==> src/rtl/handshake_pkg.sv <==
// rtl/handshake_pkg.sv - shared fire rule and count-width helper for the two-phase pipeline
package handshake_pkg;

  // A stage toggles when upstream differs from it (new token) and downstream matches it (slot free).
  function automatic logic hs_fire(input logic prev_c, input logic self_c, input logic next_c);
    return (prev_c != self_c) && (next_c == self_c);
  endfunction

  function automatic int count_w(input int depth);
    return $clog2(depth + 1);
  endfunction

endpackage

==> src/rtl/handshake_pipeline_if.sv <==
// rtl/handshake_pipeline_if.sv - producer/consumer two-phase bundle of the pipeline
interface handshake_pipeline_if
  import handshake_pkg::*;
#(
  parameter int DEPTH  = 4,
  parameter int DATA_W = 8
);

  logic                        Req_in;
  logic [DATA_W-1:0]           Data_in;
  logic                        Ack_out;
  logic                        Req_out;
  logic [DATA_W-1:0]           Data_out;
  logic                        Ack_in;
  logic [count_w(DEPTH)-1:0]   Count;
  logic                        Full;
  logic                        Empty;
  logic                        Proto_err;

  // master is the environment (producer and consumer together), slave is the pipeline.
  modport master (
    output Req_in, Data_in, Ack_in,
    input  Ack_out, Req_out, Data_out, Count, Full, Empty, Proto_err
  );

  modport slave (
    input  Req_in, Data_in, Ack_in,
    output Ack_out, Req_out, Data_out, Count, Full, Empty, Proto_err
  );

endinterface

==> src/rtl/hs_stage.sv <==
// rtl/hs_stage.sv - one registered Muller stage: phase bit plus payload register
module hs_stage
  import handshake_pkg::*;
#(
  parameter int DATA_W = 8
) (
  input  logic              clk,
  input  logic              rst,
  input  logic              prev_c,
  input  logic              next_c,
  input  logic [DATA_W-1:0] d_in,
  output logic              c,
  output logic [DATA_W-1:0] d
);

  logic              c_q, c_d;
  logic [DATA_W-1:0] d_q, d_d;

  always_comb begin
    c_d = c_q;
    d_d = d_q;
    if (hs_fire(prev_c, c_q, next_c)) begin
      c_d = ~c_q;
      d_d = d_in;
    end
  end

  always_ff @(posedge clk) begin
    if (rst) begin
      c_q <= 1'b0;
      d_q <= '0;
    end else begin
      c_q <= c_d;
      d_q <= d_d;
    end
  end

  assign c = c_q;
  assign d = d_q;

endmodule

==> src/rtl/handshake_pipeline.sv <==
// rtl/handshake_pipeline.sv - DEPTH-stage two-phase bundled-data elastic buffer
// with occupancy count, full/empty flags and a sticky protocol checker.
module handshake_pipeline
  import handshake_pkg::*;
#(
  parameter int DEPTH  = 4,
  parameter int DATA_W = 8
) (
  input logic                  clk,
  input logic                  rst,
  handshake_pipeline_if.slave  hs
);

  localparam int CW = count_w(DEPTH);

  logic [DEPTH-1:0]  c;
  logic [DATA_W-1:0] d [DEPTH];
  // cx[0] = Req_in, cx[i+1] = stage i, cx[DEPTH+1] = Ack_in
  logic [DEPTH+1:0]  cx;
  logic [CW-1:0]     cnt;

  logic req_q, req_d;
  logic ack_q, ack_d;
  logic err_q, err_d;

  assign cx = {hs.Ack_in, c, hs.Req_in};

  for (genvar i = 0; i < DEPTH; i++) begin : g_stage
    logic [DATA_W-1:0] d_in;
    if (i == 0) begin : g_first
      assign d_in = hs.Data_in;
    end else begin : g_rest
      assign d_in = d[i-1];
    end
    hs_stage #(.DATA_W(DATA_W)) u_stage (
      .clk    (clk),
      .rst    (rst),
      .prev_c (cx[i]),
      .next_c (cx[i+2]),
      .d_in   (d_in),
      .c      (c[i]),
      .d      (d[i])
    );
  end

  // A stage holds a token exactly when its phase differs from the one downstream.
  always_comb begin
    cnt = '0;
    for (int i = 0; i < DEPTH; i++) begin
      if (cx[i+1] != cx[i+2]) cnt = cnt + CW'(1);
    end
  end

  always_comb begin
    req_d = hs.Req_in;
    ack_d = hs.Ack_in;
    err_d = err_q;
    if ((hs.Req_in != req_q) && (req_q != c[0]))       err_d = 1'b1;
    if ((hs.Ack_in != ack_q) && (ack_q == c[DEPTH-1])) err_d = 1'b1;
  end

  always_ff @(posedge clk) begin
    if (rst) begin
      req_q <= 1'b0;
      ack_q <= 1'b0;
      err_q <= 1'b0;
    end else begin
      req_q <= req_d;
      ack_q <= ack_d;
      err_q <= err_d;
    end
  end

  assign hs.Ack_out   = c[0];
  assign hs.Req_out   = c[DEPTH-1];
  assign hs.Data_out  = d[DEPTH-1];
  assign hs.Count     = cnt;
  assign hs.Full      = (cnt == CW'(DEPTH));
  assign hs.Empty     = (cnt == '0);
  assign hs.Proto_err = err_q;

endmodule

==> src/flat_wrapper.sv <==
// flat-port wrapper written by rule: the top's interface ports become plain ports
module handshake_pipeline_flat import handshake_pkg::*;
#(
  parameter int DEPTH  = 4,
  parameter int DATA_W = 8
)
  (clk, rst, hs_Req_in, hs_Data_in, hs_Ack_in, hs_Ack_out, hs_Req_out, hs_Data_out, hs_Count, hs_Full, hs_Empty, hs_Proto_err);
  handshake_pipeline_if #(.DEPTH(DEPTH), .DATA_W(DATA_W)) hs_i ();
  input logic clk;
  input logic rst;
  input wire logic [$bits(hs_i.Req_in)-1:0] hs_Req_in;
  input wire logic [$bits(hs_i.Data_in)-1:0] hs_Data_in;
  input wire logic [$bits(hs_i.Ack_in)-1:0] hs_Ack_in;
  output wire logic [$bits(hs_i.Ack_out)-1:0] hs_Ack_out;
  output wire logic [$bits(hs_i.Req_out)-1:0] hs_Req_out;
  output wire logic [$bits(hs_i.Data_out)-1:0] hs_Data_out;
  output wire logic [$bits(hs_i.Count)-1:0] hs_Count;
  output wire logic [$bits(hs_i.Full)-1:0] hs_Full;
  output wire logic [$bits(hs_i.Empty)-1:0] hs_Empty;
  output wire logic [$bits(hs_i.Proto_err)-1:0] hs_Proto_err;
  assign hs_i.Req_in = hs_Req_in;
  assign hs_i.Data_in = hs_Data_in;
  assign hs_i.Ack_in = hs_Ack_in;
  assign hs_Ack_out = hs_i.Ack_out;
  assign hs_Req_out = hs_i.Req_out;
  assign hs_Data_out = hs_i.Data_out;
  assign hs_Count = hs_i.Count;
  assign hs_Full = hs_i.Full;
  assign hs_Empty = hs_i.Empty;
  assign hs_Proto_err = hs_i.Proto_err;
  handshake_pipeline #(.DEPTH(DEPTH), .DATA_W(DATA_W)) u_core (.clk(clk), .rst(rst), .hs(hs_i));
endmodule
==> config.mk <==
export PLATFORM = ihp-sg13g2
export DESIGN_NAME = handshake_pipeline_flat
export DESIGN_NICKNAME = d
export VERILOG_FILES = /design/src/rtl/handshake_pkg.sv /design/src/rtl/handshake_pipeline_if.sv /design/src/rtl/hs_stage.sv /design/src/rtl/handshake_pipeline.sv /design/src/flat_wrapper.sv
export SDC_FILE = /design/constraint.sdc
export NUM_CORES = 1
export LEC_CHECK = 0
export BUFFER_PORTS_ARGS = -buffer_cell sg13g2_buf_2
export CORE_UTILIZATION = 40
export CTS_BUF_LIST = sg13g2_buf_16
export CTS_CLUSTER_SIZE = 5
export DETAILED_ROUTE_END_ITERATION = 6
export PLACE_DENSITY = 0.69
export SYNTH_ARGS = -nofsm -noshare
export SYNTH_HDL_FRONTEND = slang
export SYNTH_HIERARCHICAL = 1
export SYNTH_SLANG_ARGS = --single-unit
==> constraint.sdc <==
create_clock -name clk -period 0.92 [get_ports clk]
set_clock_uncertainty 0.1 [all_clocks]
set_input_delay 0.046 -clock clk [delete_from_list [all_inputs] [get_ports clk]]
set_output_delay 0.046 -clock clk [all_outputs]
set_load 0.02 [all_outputs]
# Word-level counts from Yosys, hierarchy flattened
# Index checks and enable logic that the tools add are counted.
[word_totals]
ff_bits = 39
latch_bits = 0
mem_bits_rw = 0
romBits = 0
input_bits = 12
output_inout_bits = 16
elab_cells = 46
n_memories = 0
[classes]
add_sub_neg = 3
n_mul = 0
div_mod_pow = 0
magnitude_cmp = 0
n_eq_ne = 14
shift = 0
n_mux = 6
bitwise = 4
n_reduce_logical = 8
[ops]
columns = ["op", "n"]
rows = [
  ["$mux W3", 3],
  ["$ne A1 B1 Y1", 8],
  ["$add A3 B1 Y3 const B", 2],
  ["$logic_and A1 B1 Y1", 6],
  ["$eq A1 B1 Y1", 5],
  ["$not A1 Y1", 4],
  ["$eq A3 B3 Y1 const B", 1],
  ["$logic_not A3 Y1", 1],
  ["$mux W1", 3],
  ["$add A1 B1 Y2 const B", 1],
  ["$reduce_bool A2 Y1", 1],
]

# Longest topological paths before layout
# Gate-level depths: netlist of the first run.
[depth]
depth_word = 9
ltp_mapped = 6
depth_no_buf = 4

# Cells and area by module
# Netlist of the first run, hierarchy kept.
[modules_own_cells]
columns = ["mod", "instances", "cells_each", "area_per_inst_um2"]
rows = [
  ["hs_stage", 4, 43, 825.6],
  ["handshake_pipeline", 1, 38, 477.2],
]

# Least setup slack after synthesis of the first run
# No wires, ideal clock.
[synth_timing]
kind = "reg-to-output"
from = "reg u_core.g_stage[0].u_stage.c_q"
to = "out hs_Count[2]"
t_arrival_ns = 0.925
path_slack_ns = -0.151
path_stages_with_launch = 5
path_buffers = 2
path_cell_list = "dfrbpq_1 > buf_8 > nand3_1 > o21ai_1 > buf_1"
[synth_between]
elab_chain_cells = 8
[synth_lines]
columns = ["item", "line", "text"]
rows = [
  ["start: declaration", "hs_stage.sv:16", "logic c_q, c_d;"],
  ["start signal: assignment", "hs_stage.sv:30", "c_q <= 1'b0;"],
  ["start signal: assignment", "hs_stage.sv:33", "c_q <= c_d;"],
  ["$ne A1 B1 Y1 *", "handshake_pipeline.sv:50", "if (cx[i+1] != cx[i+2]) cnt = cnt + CW'(1);"],
  ["$mux W1 *", "handshake_pipeline.sv:50", ""],
  ["$add A1 B1 Y2", "handshake_pipeline.sv:50", ""],
  ["$mux W3 *", "handshake_pipeline.sv:50", ""],
  ["$add A3 B1 Y3", "handshake_pipeline.sv:50", ""],
  ["$mux W3 *", "handshake_pipeline.sv:50", ""],
  ["$add A3 B1 Y3", "handshake_pipeline.sv:50", ""],
  ["$mux W3 *", "handshake_pipeline.sv:50", ""],
  ["end: declaration", "flat_wrapper.sv:17", "output wire logic [$bits(hs_i.Count)-1:0] hs_Count;"],
]
# Mark *: on every way between the ends. The rest lies on a longest branch, timed or not.

# Final worst setup path of the first run
[layout_timing]
from = "reg u_core.g_stage[2].u_stage.c_q"
to = "reg u_core.g_stage[1].u_stage.d_q[7]"
[layout_between]
elab_chain_cells = 2
[layout_lines]
columns = ["item", "line", "text"]
rows = [
  ["start: declaration", "hs_stage.sv:16", ""],
  ["start signal: assignment", "hs_stage.sv:30", ""],
  ["start signal: assignment", "hs_stage.sv:33", ""],
  ["$eq A1 B1 Y1", "handshake_pkg.sv:6", "return (prev_c != self_c) && (next_c == self_c);"],
  ["$logic_and A1 B1 Y1", "handshake_pkg.sv:6", ""],
  ["end signal: assignment", "hs_stage.sv:31", "d_q <= '0;"],
  ["end signal: assignment", "hs_stage.sv:34", "d_q <= d_d;"],
  ["end: declaration", "hs_stage.sv:17", "logic [DATA_W-1:0] d_q, d_d;"],
]
# No other way between the ends.
# A chain may end at the register's enable or synchronous reset.

==> results of run 1 <==
[placed cells by master, fill, tap and decap left out]
cell / count
a21o_1: 1
a21oi_1: 8
a221oi_1: 2
buf_1: 27
buf_16: 9
buf_2: 35
buf_8: 16
dfrbpq_1: 35
dfrbpq_2: 4
dlygate4sd3_1: 2
inv_1: 13
mux2_1: 32
nand2_1: 4
nand2b_1: 5
nand2b_2: 1
nand3_1: 1
nand3b_1: 5
nor2_1: 3
nor2_2: 1
nor2b_1: 66
nor3_1: 1
o21ai_1: 13
or2_1: 2
tiehi: 39
xor2_1: 1
[critical path, delay by kind of cell, from the launching register on]
kind / cells / cell delay (ps)
muxes: 1 / 150
AOI/OAI and AO/OA: 1 / 90
DFF: 1 / 190
and+or+nand+nor: 1 / 100
buffers and inverters: 3 / 350
[how the worst max path moves through the flow]
| stage | from | to | cells after the start |
|---|---|---|---|
| floorplan | u_core/g_stage[0].u_stage/c | hs_Count[2] | 6 |
| global placement | u_core/g_stage[1].u_stage/c | u_core/g_stage[0].u_stage/d[6] | 5 |
| detailed placement | u_core/g_stage[2].u_stage/c | u_core/g_stage[3].u_stage/d[0] | 4 |
| CTS | u_core/g_stage[2].u_stage/c | hs_Count[1] | 6 |
| global route | u_core/g_stage[2].u_stage/c | hs_Full | 7 |
| finish | u_core/g_stage[2].u_stage/c | u_core/g_stage[1].u_stage/d[7] | 6 |
[routing by layer]
layer   vias to the layer above  GRT usage [%]  routed length [µm]  share of wire, %
Metal5                        -              0                   0                 0
Metal2                      646          13.07                3487                60
Metal4                        0              0                  42              0.72
Metal3                       14          7.069                2301                39
Metal1                      906              -                   -                 -
[report_power, final]
group	internal, mW	total (mW)	switching, mW
clock	1.44	2.01	0.571
sequential	2.39	2.41	0.0273
combinational	0.347	0.574	0.227
[repair_timing]
action	4_1_cts	5_1_grt
setup endpoints to repair	38	40
hold buffers	2	0
gates resized for setup	5	11
hold endpoints to repair	2	0
setup buffers	8	6
pin swaps	2	8
[final cells by class]
class                           instances  area, µm²
Clock buffer                            9      408.2
Clock inverter                          7      38.10
Fill cell                             504       3866
Inverter                                6      32.66
Multi-Input combinational cell        146       1647
Sequential cell                        39       1918
Tie cell                               39      283.0
Timing Repair Buffer                   80      923.5
[per-stage QoR]
step / setup TNS, ps / hold slack (ps) / util [%] / area [µm²]
after CTS: -4958 / 33.07 / 56.44 / 5146
after detailed placement: -1559 / 164.0 / 49.95 / 4554
after floorplan: -714.3 / -1.283 / - / 4039
final: -5142 / 44.05 / 57.59 / 5251
after global routing: -7166 / 37.45 / 57.59 / 5251
after global placement: -892.9 / 150.0 / 49.95 / 4554
[flip-flops by register name, summed over array words and instances, names as in the netlist]
name / flops
u_core/g_stage.u_stage/d: 32
u_core/ack_q: 1
u_core/req_q: 1
u_core/g_stage.u_stage/c: 4
u_core/hs.Proto_err: 1
[cell families after synthesis]
group,Yosys count,synth area share [%]
XOR/XNOR,1,0.3841
AO/OA/AOI/OAI,24,6.145
other,5,0.9602
multiplexers,32,15.36
flip-flops,39,50.55
buffers and inverters,20,5.137
AND/OR/NAND/NOR,89,21.46
==> parameters.txt, run 1 <==
Parameter                              Value

Outcome
  Result of the run    finished with violations
  Violated checks    setup timing

Setup path
  Crit start category    flip-flop
  Required @ worst endpoint    860 ps
  Worst setup path class    flip-flop to flip-flop
  WP data arrival    ~1100 ps
  Longest individual stage delay on the worst path    approximately 190 ps
  Capture point of the worst reg-to-reg path    u_core/g_stage[1].u_stage/d[7]
  Cell-by-cell trace of the critical path    buf_2 > buf_8 > nand3b_1 > o21ai_1 > buf_8 > mux2_1
  Critical path fanouts, max    8
  Number of cells on the worst reg-to-reg path    6
  Category of the worst setup path capture point    flip-flop
  Dominant cell type by count on the critical path    buf_8
  Launch instance of the worst register-to-register path    u_core/g_stage[2].u_stage/c
  Register-to-register setup slack    -190 ps
  Slowest CP cell    dfrbpq_2

Logic synthesis
  Share of Yosys cell area claimed by the top area cell type    between 50% and 60%
  Ys Warns    8
  Mean cell area of the mapped netlist    between 15 and 20 µm²
  Synth Register Bits    39
  Main synth FF type    dfrbpq_1
  Post-Syn Instances    210
  Cell area after synthesis    about 0.0038 mm²
  Top post-synthesis cells by count    nor2b_1, dfrbpq_1, mux2_1, o21ai_1
  Portion of the post-synthesis area used by sequential elements    50.55%
  Cell type with the highest aggregate area in the netlist    dfrbpq_1
  Library cell with the highest instance count after synthesis    nor2b_1
  Synth area leaders    dfrbpq_1, nor2b_1, mux2_1
  Yosys cell types    21

STA
  Max-Slew Margin vs Limit    92.23%
  Pins over their fanout limit    0
  RSZ-0062 raised after global routing    true
  Number of hold-slack violations in the final timing report    0
  Slew of the pin with the lowest slew margin    between 150 and 200 ps
  Fmax    901.8 MHz
  Number of slew-limit violations in the final report    0
  Final setup slack of the worst path    -188.8 ps
  Final Setup Violations    39
  Ratio of final minimum period to clock period    120.5%
  Final critical delay including setup and external delays    around 1100 ps

Cells and area
  Cell Count, Final, Fillers Out    around 330
  Count of inserted antenna diode cells    0
  Post-synthesis to final-layout area growth    38.93%
  Share of cells above drive strength 1    between 20% and 30%
  Final-stage net count    approximately 330

Route
  Antenna viol nets, final    0
  First-iteration detailed-routing DRC count    between 50 and 60
  Total number of vias    around 1600
  Total iterations of the first detailed-routing run    4
  Detailed-route wire length    5830 µm
  Average wire length per cell after detail routing    approximately 18 µm
  Vias per inst    a little under 5
  Number of remaining DRC errors    0

Clocking
  Number of levels in the clock H-tree    3
  Root buffer selected by CTS    buf_16
  Clock-pin slew of the registers on the worst-case setup and hold paths    roughly 20 ps
  Insertion delay of the later-clocked pin in the worst-skew pair    around 160 ps
  Max clock buf depth    2
  Clock tree from TritonCTS    built
  Clock buffer count from CTS    9
  Sinks on Clock Net    39

GRT
  Sum of overflow across all layers after global routing    0
  Largest net degree at the start of global routing    9
  Wire length of the first global-routing pass    9302 µm
  Initial antenna violation count    0
  Via count of the first global-routing pass    about 1700
  Global-route usage over all layers    under 10%

Floorplanning
  Inserted tap cell count    0
  Overall die area    around 0.017 mm²
  Die height    between 100 and 150 µm
  Top-Level Pins    28
  Floorplan core area    between 0.009 and 0.01 mm²
  Num rows    25
  Starting density of the core    41.45%
  Horizontal extent of the die    132.2 µm

Power and ir drop
  Total power of the final layout    between 5 and 6 mW
  PD cells    approximately 950 mW/mm²
  Leakage power total    276.3 nW
  Peak supply drop    roughly 7.5 mV

Min path
  Worst hold path stage count    3
  Endpoint, Worst Hold    u_core/g_stage[0].u_stage/d[4]
  Class of the tightest hold or removal check    primary input to flip-flop
  Worst min-delay path startpoint    hs_Data_in[4]

Run
  Count of max-cap constraint violations    0

Placed design
  Detailed-placement wirelength estimate    a little over 4000 µm
  Count of placed standard cells including taps    a little under 300
  Routability Congestion    0.4649
  Number of buffers inserted by port buffering    27
  Worst setup slack before clock tree synthesis    -63.59 ps
No activity file was read; power rests on OpenSTA's default activity.
==> run 2, diff against run 1 <==
Clock period 0.92 ns to 1 ns, I/O delays scaled along.
==> parameters.txt, run 2 (synthesis gave the netlist of run 1 again) <==
Parameter                              Value

Outcome
  Result of the run    finished with violations
  Violated checks    setup timing

Clocking
  Insertion delay of the later-clocked pin in the worst-skew pair    160 ps
  Sinks on Clock Net    39
  Clock tree from TritonCTS    built
  Clock buffer count from CTS    9
  Clock-pin slew of the registers on the worst-case setup and hold paths    20 ps
  Root buffer selected by CTS    buf_16
  Max clock buf depth    2
  Number of levels in the clock H-tree    3

Cells and area
  Area of the multi-input gates    between 0.0015 and 0.002 mm²
  Finished layout cell area    0.005022 mm²
  Cell Count, Final, Fillers Out    between 300 and 400
  Layout Utilization    between 50% and 60%
  Most common cell after layout, fill and taps aside    nor2b_1
  Fill cell total of the finished layout    between 500 and 600
  Count of inserted antenna diode cells    0
  Final-stage net count    roughly 320
  Max reg flops    32
  Share of cells above drive strength 1    a little under a fifth
  Post-synthesis to final-layout area growth    32.89%
  Storage cell area    0.001918 mm²
  Most frequent cells in the layout    nor2b_1, tiehi, dfrbpq_1

GRT
  Largest net degree at the start of global routing    9
  Initial antenna violation count    0
  Wire length of the first global-routing pass    roughly 8600 µm
  Global-route usage over all layers    roughly 4.6%
  Sum of overflow across all layers after global routing    0
  Via count of the first global-routing pass    1558

Power and ir drop
  Leakage power total    around 290 nW
  PD cells    about 900 mW/mm²
  Peak supply drop    7.719 mV
  Total power of the final layout    about 4.5 mW

Floorplanning
  Inserted tap cell count    0
  Floorplan core area    approximately 0.0091 mm²
  Die height    132.2 µm
  Top-Level Pins    28
  Num rows    25
  Horizontal extent of the die    ~130 µm
  Overall die area    roughly 0.017 mm²
  Starting density of the core    41.45%

Placed design
  Count of placed standard cells including taps    288
  Routability Congestion    ~0.47
  Worst setup slack before clock tree synthesis    -30.50 ps
  Number of buffers inserted by port buffering    27
  Detailed-placement wirelength estimate    3798 µm
  Area of placed instances    between 0.004 and 0.005 mm²

Setup path
  Worst setup path class    flip-flop to output port
  Capture point of the worst reg-to-reg path    u_core/g_stage[1].u_stage/d[3]
  Category of the worst setup path capture point    output port
  Crit start category    flip-flop
  Register-to-register setup slack    -50 ps
  Critical path fanouts, max    3
  WP data arrival    ~980 ps
  Required @ worst endpoint    about 850 ps
  Launch instance of the worst register-to-register path    u_core/g_stage[2].u_stage/c
  Number of cells on the worst reg-to-reg path    6

Route
  Detailed-route wire length    between 5000 and 6000 µm
  Total number of vias    1465
  Antenna viol nets, final    0
  Average wire length per cell after detail routing    ~17 µm
  Vias per inst    roughly 4.7
  Number of remaining DRC errors    0
  Total iterations of the first detailed-routing run    4
  First-iteration detailed-routing DRC count    between 40 and 50

STA
  Final setup slack of the worst path    -125.1 ps
  Ratio of final minimum period to clock period    112.5%
  Pins over their fanout limit    0
  Slew of the pin with the lowest slew margin    ~160 ps
  Number of slew-limit violations in the final report    0
  Number of hold-slack violations in the final timing report    0
  Final Setup Violations    28
  Max-Slew Margin vs Limit    between 90% and 100%
  Final critical delay including setup and external delays    about 1100 ps
  Fmax    about 890 MHz
  RSZ-0062 raised after global routing    true

Min path
  Class of the tightest hold or removal check    primary input to flip-flop
  Worst min-delay path startpoint    hs_Req_in
  Worst hold path stage count    3
  Endpoint, Worst Hold    u_core/g_stage[0].u_stage/c

Run
  Count of max-cap constraint violations    0
-- run 2: cell types whose count changed in the layout (fill, tap and decap cells not counted), sizes merged --
cell | previous run | this run
buf | 87 | 74
dlygate4sd3 | 2 | 1
-- run 2: how the worst max path moves through the flow --
| stage | slack (ps) | cells after the start | from | to |
|---|---|---|---|---|
| 4_1_cts | -140 | 6 | u_core/g_stage[0].u_stage/c | hs_Count[1] |
| 6_report | -130 | 6 | u_core/g_stage[2].u_stage/c | hs_Count[1] |
| 3_5_place_dp | -30 | 6 | u_core/g_stage[2].u_stage/c | hs_Count[1] |
| 5_1_grt | -210 | 6 | u_core/g_stage[0].u_stage/c | hs_Count[1] |
| 3_3_place_gp | 20 | 5 | u_core/g_stage[1].u_stage/c | u_core/g_stage[0].u_stage/d[5] |
| 2_1_floorplan | -10 | 6 | u_core/g_stage[0].u_stage/c | hs_Count[2] |
-- run 2: critical path, stage by stage, from the launching register on --
cell and delay [ps]:
dfrbpq_2 190, buf_8 70, or2_1 120, o21ai_1 100, a221oi_1 100, a21o_1 150
buf_8 90
-- run 2: stage by stage --
| stage | TNS, ps | hold slack [ps] |
|---|---|---|
| 2_1_floorplan | -11.24 | 2.717 |
| 3_3_place_gp | 0 | 142.4 |
| 3_5_place_dp | -108.0 | 145.3 |
| 4_1_cts | -1330 | 9.068 |
| 5_1_grt | -2858 | 19.51 |
| 6_report | -1219 | 27.56 |
-- run 2: cell type report --
| class | count | area share (%) |
|---|---|---|
| sequential | 39 | 38.19 |
| timing repair buffer | 66 | 13.87 |
| clock buffer | 9 | 8.129 |
| clock inverter | 7 | 0.7587 |
| tie | 39 | 5.636 |
| multi-input combinational | 146 | 32.77 |
| inverter | 6 | 0.6503 |
-- run 2: where the power goes --
group | switching [mW] | total [mW] | internal [mW]
registers | 0.0236 | 2.22 | 2.20
logic | 0.192 | 0.467 | 0.275
clock network | 0.514 | 1.84 | 1.33
total | 0.730 | 4.53 | 3.80
-- run 2: timing repair --
item	4_1_cts	5_1_grt
endpoints found under the hold margin	1	0
hold buffers	1	0
setup buffers	7	0
resized for setup	7	6
endpoints found under the setup margin	20	37
pin swaps	3	3
-- run 2: layer usage --
| layer | share of wire [%] | wire (µm) | track usage (%) |
|---|---|---|---|
| Metal2 | 56 | 2937 | 12.37 |
| Metal3 | 43 | 2242 | 6.826 |
| Metal4 | 1.1 | 57 | 0 |
| Metal5 | 0 | 0 | 0 |
